This design was run with a modified .lib file in place of the original IHP SG13G2 PDK's. Gate delays, capacitances and power were changed (see the excerpt below), so these are not the results of the original IHP SG13G2. The PDK's .lef, .gds and wire RC files are unchanged.

===== config.mk =====
export PLATFORM = ihp-sg13g2
export DESIGN_NAME = hwpe_stream_zero_source_flat
export DESIGN_NICKNAME = d
export VERILOG_FILES = /design/src/rtl/hwpe_stream_zero_source_if.sv /design/src/rtl/hwpe_stream_zero_source.sv /design/src/flat_wrapper.sv
export SDC_FILE = /design/constraint.sdc
export NUM_CORES = 1
export LEC_CHECK = 0
export BUFFER_PORTS_ARGS = -buffer_cell sg13g2_buf_2
export CORE_AREA = 20 20 83 86
export CTS_BUF_LIST = sg13g2_buf_4 sg13g2_buf_8
export CTS_CLUSTER_DIAMETER = 30
export CTS_CLUSTER_SIZE = 7
export DETAILED_ROUTE_END_ITERATION = 8
export DIE_AREA = 0 0 103 106
export LIB_FILES = /design/modified/sg13g2_stdcell_typ_1p20V_25C.lib
export PLACE_DENSITY = 0.8
export SETUP_SLACK_MARGIN = 0.1
export SLEW_MARGIN = 20
export SYNTH_ARGS = -nofsm -noshare
export SYNTH_HDL_FRONTEND = slang
export SYNTH_SLANG_ARGS = --single-unit

===== constraint.sdc =====
create_clock -name clk_i -period 5 [get_ports clk_i]
set_clock_uncertainty 0.2 [all_clocks]
set_input_delay 1 -clock clk_i [delete_from_list [all_inputs] [get_ports clk_i]]
set_output_delay 1 -clock clk_i [all_outputs]
set_load 0.02 [all_outputs]

===== src/rtl/hwpe_stream_zero_source_if.sv =====
// hwpe_stream_intf_stream: valid/ready stream bundle with a zeroing-friendly layout.
// source is the driving (master) side, sink the receiving (slave) side, and
// monitor is a read-only tap used by shadow and checking logic.
interface hwpe_stream_intf_stream #(
    parameter int unsigned DATA_WIDTH = 32
) ();

    localparam int unsigned STRB_WIDTH = DATA_WIDTH / 8;

    logic                  valid;
    logic                  ready;
    logic [DATA_WIDTH-1:0] data;
    logic [STRB_WIDTH-1:0] strb;

    modport source (
        output valid, data, strb,
        input  ready
    );

    modport sink (
        input  valid, data, strb,
        output ready
    );

    modport monitor (
        input valid, data, strb, ready
    );

endinterface


===== src/rtl/hwpe_stream_zero_source.sv =====
// hwpe_stream_zero_source: drives an all-zero shadow copy of a stream into the
// zero network and flags any cycle in which the shadow's ready disagrees with
// the real stream's ready. Fault state is sticky until clear_i.
//
// Optional feature: define HWPE_STREAM_ZERO_SOURCE_WATCHDOG_EN to add a stall
// watchdog that faults after STALL_TIMEOUT consecutive valid-without-ready cycles.
//
// state    | meaning
// ---------+-----------------------------------------------------------
// DISABLED | checking off, no detection or counting
// MONITOR  | comparing readys each cycle, no fault seen yet
// FAULTED  | fault seen; keeps counting mismatches until clear_i
module hwpe_stream_zero_source #(
    parameter int unsigned CNT_WIDTH     = 8,
    parameter int unsigned STALL_TIMEOUT = 64
) (
    input  logic                   clk_i,
    input  logic                   rst_ni,
    input  logic                   clear_i,
    input  logic                   enable_i,
    hwpe_stream_intf_stream.monitor normal_i,
    hwpe_stream_intf_stream.source  zero_o,
    output logic                   fault_detected_o,
    output logic                   fault_sticky_o,
    output logic [CNT_WIDTH-1:0]   fault_count_o,
    output logic                   stall_timeout_o
);

    typedef enum logic [1:0] {
        DISABLED = 2'd0,
        MONITOR  = 2'd1,
        FAULTED  = 2'd2
    } state_e;

    localparam logic [CNT_WIDTH-1:0] CNT_MAX = '1;

    state_e               state_q;
    logic                 fault_detected_q;
    logic                 fault_sticky_q;
    logic [CNT_WIDTH-1:0] fault_count_q;

    logic mismatch;
    logic active;
    logic stall_hit;
    logic unused_data;

    // Shadow stream: same valid/strb as the real stream, payload forced to zero.
    assign zero_o.valid = normal_i.valid;
    assign zero_o.strb  = normal_i.strb;
    assign zero_o.data  = '0;

    // Payload is never inspected; only the handshake is compared.
    assign unused_data = ^normal_i.data;

    assign mismatch = (zero_o.ready != normal_i.ready);
    assign active   = (state_q != DISABLED);

`ifdef HWPE_STREAM_ZERO_SOURCE_WATCHDOG_EN
    localparam int unsigned WD_W = $clog2(STALL_TIMEOUT + 1);
    localparam logic [WD_W-1:0] WD_LIMIT = WD_W'(STALL_TIMEOUT);

    logic [WD_W-1:0] wd_cnt_q;
    logic [WD_W-1:0] wd_cnt_d;
    logic            stall_q;
    logic            stalled;

    assign stalled = active && normal_i.valid && !normal_i.ready;

    // Consecutive-stall counter; any handshake, idle cycle or clear restarts it.
    always_comb begin
        wd_cnt_d = wd_cnt_q;
        if (clear_i || !stalled) begin
            wd_cnt_d = '0;
        end else if (wd_cnt_q != WD_LIMIT) begin
            wd_cnt_d = wd_cnt_q + 1'b1;
        end
    end

    assign stall_hit = stalled && !clear_i && (wd_cnt_d == WD_LIMIT);

    // Watchdog count register and sticky stall flag.
    always_ff @(posedge clk_i or negedge rst_ni) begin
        if (!rst_ni) begin
            wd_cnt_q <= '0;
            stall_q  <= 1'b0;
        end else begin
            wd_cnt_q <= wd_cnt_d;
            if (clear_i) begin
                stall_q <= 1'b0;
            end else if (stall_hit) begin
                stall_q <= 1'b1;
            end
        end
    end

    assign stall_timeout_o = stall_q;
`else
    logic unused_param;

    assign unused_param    = (STALL_TIMEOUT != 0);
    assign stall_hit       = 1'b0;
    assign stall_timeout_o = 1'b0;
`endif

    // Checker FSM with registered fault outputs; clear_i wins over a same-cycle fault.
    always_ff @(posedge clk_i or negedge rst_ni) begin
        if (!rst_ni) begin
            state_q          <= DISABLED;
            fault_detected_q <= 1'b0;
            fault_sticky_q   <= 1'b0;
            fault_count_q    <= '0;
        end else begin
            // Per-cycle flag ignores clear_i so it always reflects the last cycle.
            fault_detected_q <= active && mismatch;

            if (clear_i) begin
                state_q        <= DISABLED;
                fault_sticky_q <= 1'b0;
                fault_count_q  <= '0;
            end else begin
                if (active && mismatch && (fault_count_q != CNT_MAX)) begin
                    fault_count_q <= fault_count_q + 1'b1;
                end
                if (active && (mismatch || stall_hit)) begin
                    fault_sticky_q <= 1'b1;
                end
                case (state_q)
                    DISABLED: begin
                        if (enable_i) begin
                            state_q <= MONITOR;
                        end
                    end
                    MONITOR: begin
                        if (mismatch || stall_hit) begin
                            state_q <= FAULTED;
                        end else if (!enable_i) begin
                            state_q <= DISABLED;
                        end
                    end
                    FAULTED: begin
                        state_q <= FAULTED;
                    end
                    default: begin
                        state_q <= DISABLED;
                    end
                endcase
            end
        end
    end

    assign fault_detected_o = fault_detected_q;
    assign fault_sticky_o   = fault_sticky_q;
    assign fault_count_o    = fault_count_q;

endmodule


===== src/flat_wrapper.sv =====
// flat-port wrapper written by rule: the top's interface ports become plain ports
module hwpe_stream_zero_source_flat 
#(
    parameter int unsigned CNT_WIDTH     = 8,
    parameter int unsigned STALL_TIMEOUT = 64
)
  (clk_i, rst_ni, clear_i, enable_i, fault_detected_o, fault_sticky_o, fault_count_o, stall_timeout_o, normal_i_valid, normal_i_data, normal_i_strb, normal_i_ready, zero_o_valid, zero_o_data, zero_o_strb, zero_o_ready);
  hwpe_stream_intf_stream #(.DATA_WIDTH(32)) normal_i_i ();
  hwpe_stream_intf_stream #(.DATA_WIDTH(32)) zero_o_i ();
  input  logic clk_i;
  input  logic rst_ni;
  input  logic clear_i;
  input  logic enable_i;
  output logic fault_detected_o;
  output logic fault_sticky_o;
  output logic [CNT_WIDTH-1:0] fault_count_o;
  output logic stall_timeout_o;
  input wire logic [$bits(normal_i_i.valid)-1:0] normal_i_valid;
  input wire logic [$bits(normal_i_i.data)-1:0] normal_i_data;
  input wire logic [$bits(normal_i_i.strb)-1:0] normal_i_strb;
  input wire logic [$bits(normal_i_i.ready)-1:0] normal_i_ready;
  output wire logic [$bits(zero_o_i.valid)-1:0] zero_o_valid;
  output wire logic [$bits(zero_o_i.data)-1:0] zero_o_data;
  output wire logic [$bits(zero_o_i.strb)-1:0] zero_o_strb;
  input wire logic [$bits(zero_o_i.ready)-1:0] zero_o_ready;
  assign normal_i_i.valid = normal_i_valid;
  assign normal_i_i.data = normal_i_data;
  assign normal_i_i.strb = normal_i_strb;
  assign normal_i_i.ready = normal_i_ready;
  assign zero_o_valid = zero_o_i.valid;
  assign zero_o_data = zero_o_i.data;
  assign zero_o_strb = zero_o_i.strb;
  assign zero_o_i.ready = zero_o_ready;
  hwpe_stream_zero_source #(.CNT_WIDTH(CNT_WIDTH), .STALL_TIMEOUT(STALL_TIMEOUT)) u_core (.clk_i(clk_i), .rst_ni(rst_ni), .clear_i(clear_i), .enable_i(enable_i), .normal_i(normal_i_i), .zero_o(zero_o_i), .fault_detected_o(fault_detected_o), .fault_sticky_o(fault_sticky_o), .fault_count_o(fault_count_o), .stall_timeout_o(stall_timeout_o));
endmodule

===== ihp-sg13g2_excerpts/config.mk =====
# From ihp-sg13g2/config.mk (excerpt)
# The design's config.mk overrides what is set with ?=.
export DONT_USE_CELLS += \
sg13g2_lgcp_1 \
sg13g2_sighold \
sg13g2_slgcp_1 \
sg13g2_dfrbp_2
export IO_PLACER_V ?= Metal2
export IO_PLACER_H ?= Metal3
export MIN_ROUTING_LAYER    ?= Metal2
export MAX_ROUTING_LAYER    ?= Metal5

===== ihp-sg13g2_excerpts/tech.lef =====
# From ihp-sg13g2/lef/sg13g2_tech.lef (excerpt)
LAYER Metal2
  TYPE ROUTING ;
  DIRECTION VERTICAL ;
  PITCH 0.48 ;
  WIDTH 0.20 ;
END Metal2
LAYER Metal3
  TYPE ROUTING ;
  DIRECTION HORIZONTAL ;
  PITCH 0.42 ;
  WIDTH 0.20 ;
END Metal3
LAYER Metal4
  TYPE ROUTING ;
  DIRECTION VERTICAL ;
  PITCH 0.48 ;
  WIDTH 0.20 ;
END Metal4
LAYER Metal5
  TYPE ROUTING ;
  DIRECTION HORIZONTAL ;
  PITCH 0.42 ;
  WIDTH 0.20 ;
END Metal5
# From ihp-sg13g2/lef/sg13g2_stdcell.lef (excerpt)
SITE CoreSite
  CLASS CORE ;
  SIZE 0.48 BY 3.78 ;
END CoreSite

===== ihp-sg13g2_excerpts/setRC.tcl =====
# From ihp-sg13g2/setRC.tcl (excerpt)
# kohm/um and pF/um, for estimates until the routed wires are extracted.
set_layer_rc -layer Metal2 -resistance 2.53519E-03 -capacitance 1.69121E-04
set_layer_rc -layer Metal3 -resistance 1.54329E-03 -capacitance 1.82832E-04
set_layer_rc -layer Metal4 -resistance 6.31424E-04 -capacitance 1.66454E-04
set_layer_rc -layer Metal5 -resistance 6.84051E-04 -capacitance 8.57431E-05
set_wire_rc -signal -resistance 2.07259E-03 -capacitance 1.73072E-04
set_wire_rc -clock -resistance 2.48603E-03 -capacitance 1.44812E-04

===== ihp-sg13g2_excerpts/modified/cells.lib =====
/* modified .lib (not the original values) */
/* Excerpt of the modified library that the flow read. Cells: for some kinds of gate, the type with
   the most instances after synthesis. Some cells of the worst setup path after layout are included.
   Delay tables are given for some arcs of that path, cut to the rows and columns near its slews and
   loads. Where several tables fit an arc's edges, the slowest sets its delay; tables that set no
   delay on this path are left out. Further tables are examples, with their first few index points
   only. Other cells, attributes and tables are omitted. */
/* /design/modified/sg13g2_stdcell_typ_1p20V_25C.lib (modified) */
library (sg13g2_stdcell_typ_1p20V_25C) {
  delay_model : table_lookup;
  capacitive_load_unit (1,pf);
  leakage_power_unit : "1pW";
  time_unit : "1ns";
  voltage_unit : "1V";
  nom_voltage : 1.2;
  power_lut_template (POWER_7x7ds1) {
    variable_1 : input_transition_time;
    variable_2 : total_output_net_capacitance;
  }
  lu_table_template (TIMING_DELAY_7x7ds1) {
    variable_1 : input_net_transition;
    variable_2 : total_output_net_capacitance;
  }
  power_lut_template (passive_POWER_7x1ds1) {
    variable_1 : input_transition_time;
  }
  cell (sg13g2_a21oi_1) {
    area : 9.072;
    cell_leakage_power : 98.4502;
    pin (Y) {
      direction : "output";
      function : "!((A1*A2)+B1)";
      timing () {
        related_pin : "A1";
        timing_sense : negative_unate;
        timing_type : combinational;
        cell_rise (TIMING_DELAY_7x7ds1) {
          index_1 ("0.0186, 0.0966");
          index_2 ("0.001, 0.0234");
          values ( \
            "0.0774018, 0.29486", \
            "0.119869, 0.348417" \
          );
        }
      }
      internal_power () {
        related_pin : "B1";
        rise_power (POWER_7x7ds1) {
          index_1 ("0.0186, 0.0966, 0.174");
          index_2 ("0.001, 0.0234");
          values ( \
            "0.00257959, 0.00309428", \
            "0.00251122, 0.00280801", \
            "0.00268836, 0.00271996" \
          );
        }
      }
    }
    pin (A1) {
      direction : "input";
      capacitance : 0.00280295;
    }
    pin (A2) {
      direction : "input";
      capacitance : 0.00283603;
    }
    pin (B1) {
      direction : "input";
      capacitance : 0.00267681;
    }
  }
  cell (sg13g2_and3_1) {
    area : 12.7008;
    cell_leakage_power : 114.396;
    pin (X) {
      direction : "output";
      function : "(A*B*C)";
      timing () {
        related_pin : "A";
        timing_sense : positive_unate;
        timing_type : combinational;
        cell_rise (TIMING_DELAY_7x7ds1) {
          index_1 ("0.174, 0.3294, 0.6408");
          index_2 ("0.001, 0.0234");
          values ( \
            "0.183958, 0.282578", \
            "0.226637, 0.328197", \
            "0.287067, 0.398117" \
          );
        }
      }
    }
    pin (A) {
      direction : "input";
      capacitance : 0.00197786;
    }
    pin (B) {
      direction : "input";
      capacitance : 0.00196124;
    }
    pin (C) {
      direction : "input";
      capacitance : 0.00196753;
    }
  }
  cell (sg13g2_buf_1) {
    area : 7.2576;
    cell_leakage_power : 99.2853;
    pin (X) {
      direction : "output";
      function : "A";
      internal_power () {
        related_pin : "A";
        rise_power (POWER_7x7ds1) {
          index_1 ("0.0186, 0.0966, 0.174");
          index_2 ("0.001, 0.0234");
          values ( \
            "0.00588585, 0.00630815", \
            "0.00560634, 0.00595248", \
            "0.00564547, 0.0058994" \
          );
        }
      }
    }
    pin (A) {
      direction : "input";
      capacitance : 0.00174281;
    }
  }
  cell (sg13g2_buf_2) {
    area : 9.072;
    pin (X) {
      direction : "output";
      function : "A";
      timing () {
        related_pin : "A";
        timing_sense : positive_unate;
        timing_type : combinational;
        cell_rise (TIMING_DELAY_7x7ds1) {
          index_1 ("0.0186, 0.0966, 0.174");
          index_2 ("0.001, 0.0468, 0.078");
          values ( \
            "0.0728888, 0.164063, 0.220957", \
            "0.121561, 0.21414, 0.270972", \
            "0.153053, 0.247558, 0.304477" \
          );
        }
      }
    }
    pin (A) {
      direction : "input";
      capacitance : 0.00201683;
    }
  }
  cell (sg13g2_dfrbpq_1) {
    area : 48.9888;
    cell_leakage_power : 352.256;
    pin (Q) {
      direction : "output";
      function : "IQ";
      timing () {
        related_pin : "CLK";
        timing_sense : non_unate;
        timing_type : rising_edge;
        cell_rise (TIMING_DELAY_7x7ds1) {
          index_1 ("0.0186, 0.0966");
          index_2 ("0.001, 0.0234");
          values ( \
            "0.225089, 0.319041", \
            "0.279192, 0.373971" \
          );
        }
      }
    }
    pin (CLK) {
      direction : "input";
      capacitance : 0.00235423;
      internal_power () {
        rise_power (passive_POWER_7x1ds1) {
          index_1 ("0.0186, 0.0966, 0.174");
          values ( \
            "0.0101631, 0.00980766, 0.00983195" \
          );
        }
      }
    }
    pin (D) {
      direction : "input";
      capacitance : 0.00120668;
    }
    pin (RESET_B) {
      direction : "input";
      capacitance : 0.00432366;
    }
    ff (IQ,IQN) {
      clear : "RESET_B'";
      clocked_on : "CLK";
      next_state : "D";
    }
  }
  cell (sg13g2_inv_1) {
    area : 5.4432;
    cell_leakage_power : 40.9521;
    pin (Y) {
      direction : "output";
      function : "!(A)";
      timing () {
        related_pin : "A";
        timing_sense : negative_unate;
        timing_type : combinational;
        cell_rise (TIMING_DELAY_7x7ds1) {
          index_1 ("0.0186, 0.0966, 0.174");
          index_2 ("0.001, 0.0234");
          values ( \
            "0.0312583, 0.129043", \
            "0.0605468, 0.193616", \
            "0.0751781, 0.244766" \
          );
        }
      }
    }
    pin (A) {
      direction : "input";
      capacitance : 0.00240866;
    }
  }
  cell (sg13g2_mux2_1) {
    area : 18.144;
    cell_leakage_power : 167.511;
    pin (X) {
      direction : "output";
      function : "(!S*A0)+(S*A1)";
      timing () {
        related_pin : "S";
        timing_sense : negative_unate;
        timing_type : combinational;
        when : "(A0 * !A1)";
        cell_fall (TIMING_DELAY_7x7ds1) {
          index_1 ("0.0966, 0.174, 0.3294");
          index_2 ("0.001, 0.0234");
          values ( \
            "0.240789, 0.333196", \
            "0.270572, 0.362814", \
            "0.313295, 0.405668" \
          );
        }
      }
    }
    pin (A0) {
      direction : "input";
      capacitance : 0.00294738;
    }
    pin (A1) {
      direction : "input";
      capacitance : 0.00305769;
    }
    pin (S) {
      direction : "input";
      capacitance : 0.00535333;
    }
  }
  cell (sg13g2_nand2_1) {
    area : 7.2576;
    cell_leakage_power : 52.8096;
    pin (Y) {
      direction : "output";
      function : "!(A*B)";
      timing () {
        related_pin : "A";
        timing_sense : negative_unate;
        timing_type : combinational;
        cell_rise (TIMING_DELAY_7x7ds1) {
          index_1 ("0.0186, 0.0966");
          index_2 ("0.001, 0.0234");
          values ( \
            "0.0261257, 0.0998893", \
            "0.0502614, 0.14894" \
          );
        }
      }
    }
    pin (A) {
      direction : "input";
      capacitance : 0.00253962;
    }
    pin (B) {
      direction : "input";
      capacitance : 0.00262075;
    }
  }
  cell (sg13g2_nor2b_2) {
    area : 12.7008;
    pin (Y) {
      direction : "output";
      function : "!(A+!B_N)";
      timing () {
        related_pin : "B_N";
        timing_sense : positive_unate;
        timing_type : combinational;
        cell_rise (TIMING_DELAY_7x7ds1) {
          index_1 ("0.0966, 0.174");
          index_2 ("0.001, 0.0468, 0.078");
          values ( \
            "0.230836, 0.499211, 0.677576", \
            "0.280823, 0.550769, 0.729064" \
          );
        }
      }
    }
    pin (A) {
      direction : "input";
      capacitance : 0.00453732;
    }
    pin (B_N) {
      direction : "input";
      capacitance : 0.00214438;
    }
  }
  cell (sg13g2_nor3_1) {
    area : 9.072;
    cell_leakage_power : 78.9198;
    pin (Y) {
      direction : "output";
      function : "!(A+B+C)";
    }
    pin (A) {
      direction : "input";
      capacitance : 0.00240878;
    }
    pin (B) {
      direction : "input";
      capacitance : 0.00241781;
    }
    pin (C) {
      direction : "input";
      capacitance : 0.00231901;
    }
  }
  cell (sg13g2_or2_1) {
    area : 9.072;
    cell_leakage_power : 102.257;
    pin (X) {
      direction : "output";
      function : "(A+B)";
      timing () {
        related_pin : "A";
        timing_sense : positive_unate;
        timing_type : combinational;
        cell_rise (TIMING_DELAY_7x7ds1) {
          index_1 ("0.0186, 0.0966, 0.174");
          index_2 ("0.001, 0.0234, 0.039");
          values ( \
            "0.06764, 0.146809, 0.198929", \
            "0.112236, 0.192034, 0.244217", \
            "0.140996, 0.221837, 0.273971" \
          );
        }
      }
    }
    pin (A) {
      direction : "input";
      capacitance : 0.00187625;
    }
    pin (B) {
      direction : "input";
      capacitance : 0.00174581;
    }
  }
  cell (sg13g2_tielo) {
    area : 7.2576;
    cell_leakage_power : 37.6012;
    pin (L_LO) {
      direction : "output";
      function : "0";
    }
  }
  cell (sg13g2_xor2_1) {
    area : 14.5152;
    cell_leakage_power : 97.953;
    pin (X) {
      direction : "output";
      function : "(A^B)";
      timing () {
        related_pin : "A";
        timing_sense : positive_unate;
        timing_type : combinational;
        when : "!B";
        cell_rise (TIMING_DELAY_7x7ds1) {
          index_1 ("0.0186, 0.0966");
          index_2 ("0.001, 0.0234");
          values ( \
            "0.0984145, 0.281727", \
            "0.148922, 0.331306" \
          );
        }
      }
    }
    pin (A) {
      direction : "input";
      capacitance : 0.00436641;
    }
    pin (B) {
      direction : "input";
      capacitance : 0.00390306;
    }
  }
}

Results with the modified .lib:
Yosys cells after proc, flatten, opt, wreduce, memory -nomap -nowiden
Index checks and enable logic that the tools add are counted.

Add/subtract/negate cells: 1. Equality and inequality tests: 6. Muxes and demuxes: 9. Reduce and logical (&&, ||, !) cells: 7.

Operator list (number): $mux W8 (2); $add A8 B1 Y8 const B (1); $mux W2 (4); $ne A8 B8 Y1 const B (1); $pmux W2 S3 (1); $reduce_bool A2 Y1 (3); $ne A4 B3 Y1 const B (1); $ne A3 B3 Y1 const B (1); $eq A2 B1 Y1 const B (1); $eq A2 B2 Y1 const B (1); $logic_and A1 B1 Y1 (2); $logic_not A2 Y1 (1); $mux W1 (2); $reduce_and A2 Y1 (1); $ne A1 B1 Y1 (1).

Bits of input ports: 43. Logic and storage cells: 27. Bits in registers: 12.

Longest topological paths before layout
Word-level depth: 5. Mapped depth: 5. Depth with buffers taken out: 4.

Worst setup path after synthesis
OpenSTA, ideal clock, no wires.

Kind: input-to-reg. Start: input normal_i_ready. End: register u_core.fault_count_q[4] (netlist: u_core.fault_count_o[4]). Stages on the path: 5. Data required time: 4618 ps. Setup time: 182 ps. Buffers on the path: 1. Arrival time: 1973 ps. Setup slack: 2645 ps. Path through: xor2_1 > and3_1 > buf_8 > nor2b_2 > mux2_1.

Longest elaborated chain between the ends: 4.

Ends and longest elaborated chain: from (decl) (line flat_wrapper.sv:21) `input wire logic [$bits(normal_i_i.ready)-1:0] normal_i_ready;`; $ne A1 B1 Y1 (line hwpe_stream_zero_source.sv:55) `assign mismatch = (zero_o.ready != normal_i.ready);`; $logic_and A1 B1 Y1 (2 in series) (line hwpe_stream_zero_source.sv:121) `if (active && mismatch && (fault_count_q != CNT_MAX)) begin`; $reduce_bool A2 Y1 (no source line); to (signal assigned) (line hwpe_stream_zero_source.sv:122) `fault_count_q <= fault_count_q + 1'b1;`; to (decl) (line hwpe_stream_zero_source.sv:40) `logic [CNT_WIDTH-1:0] fault_count_q;`.

Every way passes these cells. A chain may end at the register's enable or synchronous reset.

Worst setup path after layout
Start: input zero_o_ready. End: register u_core.fault_count_q[4] (netlist: u_core.fault_count_o[4]).

Longest elaborated chain between the ends: 4.

Ends and longest elaborated chain: from (decl) (line flat_wrapper.sv:25) `input wire logic [$bits(zero_o_i.ready)-1:0] zero_o_ready;`; $ne A1 B1 Y1 (line hwpe_stream_zero_source.sv:55); $logic_and A1 B1 Y1 (2 in series) (line hwpe_stream_zero_source.sv:121); $reduce_bool A2 Y1 (no source line).

Every way passes these cells.

Use of the excerpt's cells after synthesis
Cells by type: buf_1 (number 39, total area 283.0 µm²); dfrbpq_1 (number 12, total area 587.9 µm²); a21oi_1 (number 7, total area 63.5 µm²); nor3_1 (number 6, total area 54.4 µm²); and3_1 (number 4, total area 50.8 µm²); nand2_1 (number 3, total area 21.8 µm²); mux2_1 (number 1, total area 18.1 µm²); xor2_1 (number 1, total area 14.5 µm²); nor2b_2 (number 1, total area 12.7 µm²); or2_1 (number 1, total area 9.1 µm²); tielo (number 1, total area 7.3 µm²); inv_1 (number 1, total area 5.4 µm²); types not in the excerpt (9) (number 20, total area 212.3 µm²); total (number 97, total area 1340.8 µm²).

Cell delays on the worst setup path of the routed design
Loads are pin plus wire capacitance. Wire resistance can move a delay away from a plain table lookup.

Kind: input-to-reg. Input arrival: 1.0000 ns.

Arcs: buf_2 (pins A to X, edges rise to rise, input wire delay 0.0001 ns, input slew 0.0001 ns, output load 0.0052 pF, cell delay 0.0696 ns, output arrival 1.0697 ns); xor2_1 (pins A to X, edges rise to rise, input wire delay 0.0000 ns, input slew 0.0283 ns, output load 0.0210 pF, cell delay 0.2676 ns, output arrival 1.3374 ns); and3_1 (pins A to X, edges rise to rise, input wire delay 0.0003 ns, input slew 0.2666 ns, output load 0.0198 pF, cell delay 0.2934 ns, output arrival 1.6311 ns); nor2b_2 (pins B_N to Y, edges rise to rise, input wire delay 0.0002 ns, input slew 0.1263 ns, output load 0.0098 pF, cell delay 0.3019 ns, output arrival 1.9332 ns); mux2_1 (pins S to X, edges rise to fall, input wire delay 0.0001 ns, input slew 0.1192 ns, output load 0.0024 pF, cell delay 0.2552 ns, output arrival 2.1885 ns).

Arrival time: 2.1886 ns. Data required time: 4.8533 ns. Setup slack: 2.6648 ns.

Results with the modified .lib:
==> out/metrics.cfg <==
[worst_setup_path]
r2r_cells = 4
rrSetupSlack_ns = 3.28
arrival_ns = 2.19
r2r_end = u_core.fault_count_o[4]
crit_required_ns = 4.85
crit_path_end = u_core.fault_count_o[4]
criticalPathCategory = in2reg
start_kind = input port
crit_start = zero_o_ready
critPathCaptureType = register
r2r_start = u_core.fault_count_o[2]
cp_max_fo = 6

[timing]
slew_headroom_pct = 89.4
grt_setup_unrepaired = false
worst_slack_ns = 2.66
hold_viol = 0
layout_worst_path_cycle_share_pct = 46.7
tns_ns = 0
final-setup-viol-count = 0
drv_fanout = 0
max_freq_ghz = 0.428
slew_violations = 0
worst_pin_slew_ns = 0.267
min_period_ns = 2.34

[flow_run]
cap_violations = 0

[power_and_ir_drop]
totalPowerFinal_uw = 184
p_leak_uw = 0.0980
power_density_nw_per_um2 = 126
vdd_ir_drop_max_mv = 0.239

[yosys]
yosysMostFrequentCell = buf_1
ys.flop_type = dfrbpq_1
synth.top_cell.area_share_pct = 43.8
synth_warnings = 1
synth_area_leaders = dfrbpq_1 (44%), buf_1 (21%), a21oi_1 (4.7%)
synth_cell_type_count = 21
ys_ff_latch = 12
netlist_instances = 97
ys_seq_area_share_pct = 43.8
synth_top_area_cell = dfrbpq_1
yosys-top-cells-count = buf_1 (39), dfrbpq_1 (12), a21oi_1 (7)
syn_area_per_cell_sq_um = 13.8
synthesis.area_sq_um = 1340

[floorplan]
io_pins = 91
n_tap_cell = 0
dieWidth_um = 103
die_h_um = 106
rows = 16
die_area_sq_um = 10900
start_util_pct = 35.5
core_area_sq_um = 3770

[place]
hpwl_mm = 2.26
place_ws_ns = 2.41
place_area_sq_um = 1420
portBuffers = 15
gp_congestion = 0.558

[final_layout]
area_delta_synth_final_pct = 8.93
drive_above_1_share_pct = 18.3
diodes = 0
fin_util_pct = 38.7
num-fill-cells = 248
regArea_sq_um = 588
nets = 154
multi_input_area_sq_um = 434
postLayoutCellArea_sq_um = 1460

[global_route]
grt_pass1_wl_mm = 3.94
first_global_vias = 584
gr-total-overflow = 0
grtUsageTotal_pct = 3.50
antenna_found_initial = 0
grt_max_degree = 9

[clock_network]
cts_made_buffers = 3
h-tree-depth = 1
clkTransAtPathRegs_ns = 0.05
cts.path.max_buffers = 2
ctsHoldBuffers = 0
cts_setup_buffers = 0
clk_latency_ns = 0.22
cts_resized = 0
cts_sinks = 12
cts-root-buf = buf_4
cts_tree = done

[drt]
ant_nets = 0
drt-wirelength-per-cell_um = 24.1
wirelength_mm = 2.62
vias = 502
metal2Wirelength_mm = 1.30
metal4_length_um = 17
drc_errors = 0
firstDrtPassIters = 2
wl_metal3_mm = 1.31
drt_iter0_markers = 4
routed_via_density = 4.61

[worst_hold_path]
hold_path.class = reg2reg

[outcome]
status = finished, final reports clean

[metal layers]
metal	track usage [%]	up-vias	share of wire, %
Metal4	0.0460	0	0.65
Metal2	8.46	213	50
Metal3	5.86	4	50
Metal1	-	285	-
Metal5	0	-	0
[area by class of cell]
type / count / area share, %
inverters: 1 / 0.373
flip-flops and latches: 12 / 40.2
multi-input cells: 43 / 29.7
clock buffers: 3 / 2.98
tie cells: 33 / 16.4
repair buffers: 17 / 10.3
[report_power, final]
part	internal, uW	switching, uW
clock	22.6	16.4
combinational	4.04	16.8
sequential	122	1.22
[through the flow]
step                      instances  hold slack, ns
final                           109           0.287
after global routing            109           0.336
after CTS                       109           0.298
after detailed placement        106           0.274
after global placement          106           0.223
after floorplan                 129           0.202
[registers in the layout, indices dropped and copies added, names as in the netlist]
name / count
u_core.state_q: 2
u_core.fault_sticky_o: 1
u_core.fault_count_o: 8
u_core.fault_detected_o: 1
[layout by cell type, fill, tap and decap left out, drive strengths merged]
cell type  instances
and2               2
and4               4
nand2b             1
inv                1
mux2               1
nor2b              4
dfrbpq            12
xor2               1
tielo             33
nand3b             1
nand3              2
nor2               6
buf               20
or2                1
nor3               6
a21oi              7
nand2              3
and3               4
[worst min path at each step]
| stage | start | to | slack [ns] | depth (start not counted) |
|---|---|---|---|---|
| 2_1_floorplan | u_core.state_q[0] | u_core.state_q[0] | 0.20 | 1 |
| 3_3_place_gp | u_core.state_q[0] | u_core.state_q[0] | 0.22 | 1 |
| 3_5_place_dp | u_core.state_q[0] | u_core.state_q[0] | 0.27 | 1 |
| 4_1_cts | u_core.state_q[1] | u_core.state_q[1] | 0.30 | 2 |
| 5_1_grt | u_core.state_q[1] | u_core.state_q[1] | 0.34 | 2 |
| 6_report | u_core.state_q[1] | u_core.state_q[1] | 0.29 | 2 |
[worst max-delay path: stages]
cell and delay, ns:
buf_2 0.07, xor2_1 0.27, and3_1 0.29, nor2b_2 0.30, mux2_1 0.26
[logic make-up after synthesis]
kind of cell / Yosys count / share of synthesized area (%)
muxes: 1 / 1.35
and+or+nand+nor: 34 / 25.2
AOI/OAI and AO/OA: 7 / 4.74
xor gates and xnor gates: 1 / 1.08
buffers and inverters: 41 / 23.3
other: 1 / 0.541
DFF: 12 / 43.8
Power figures use the tool's default switching activity.
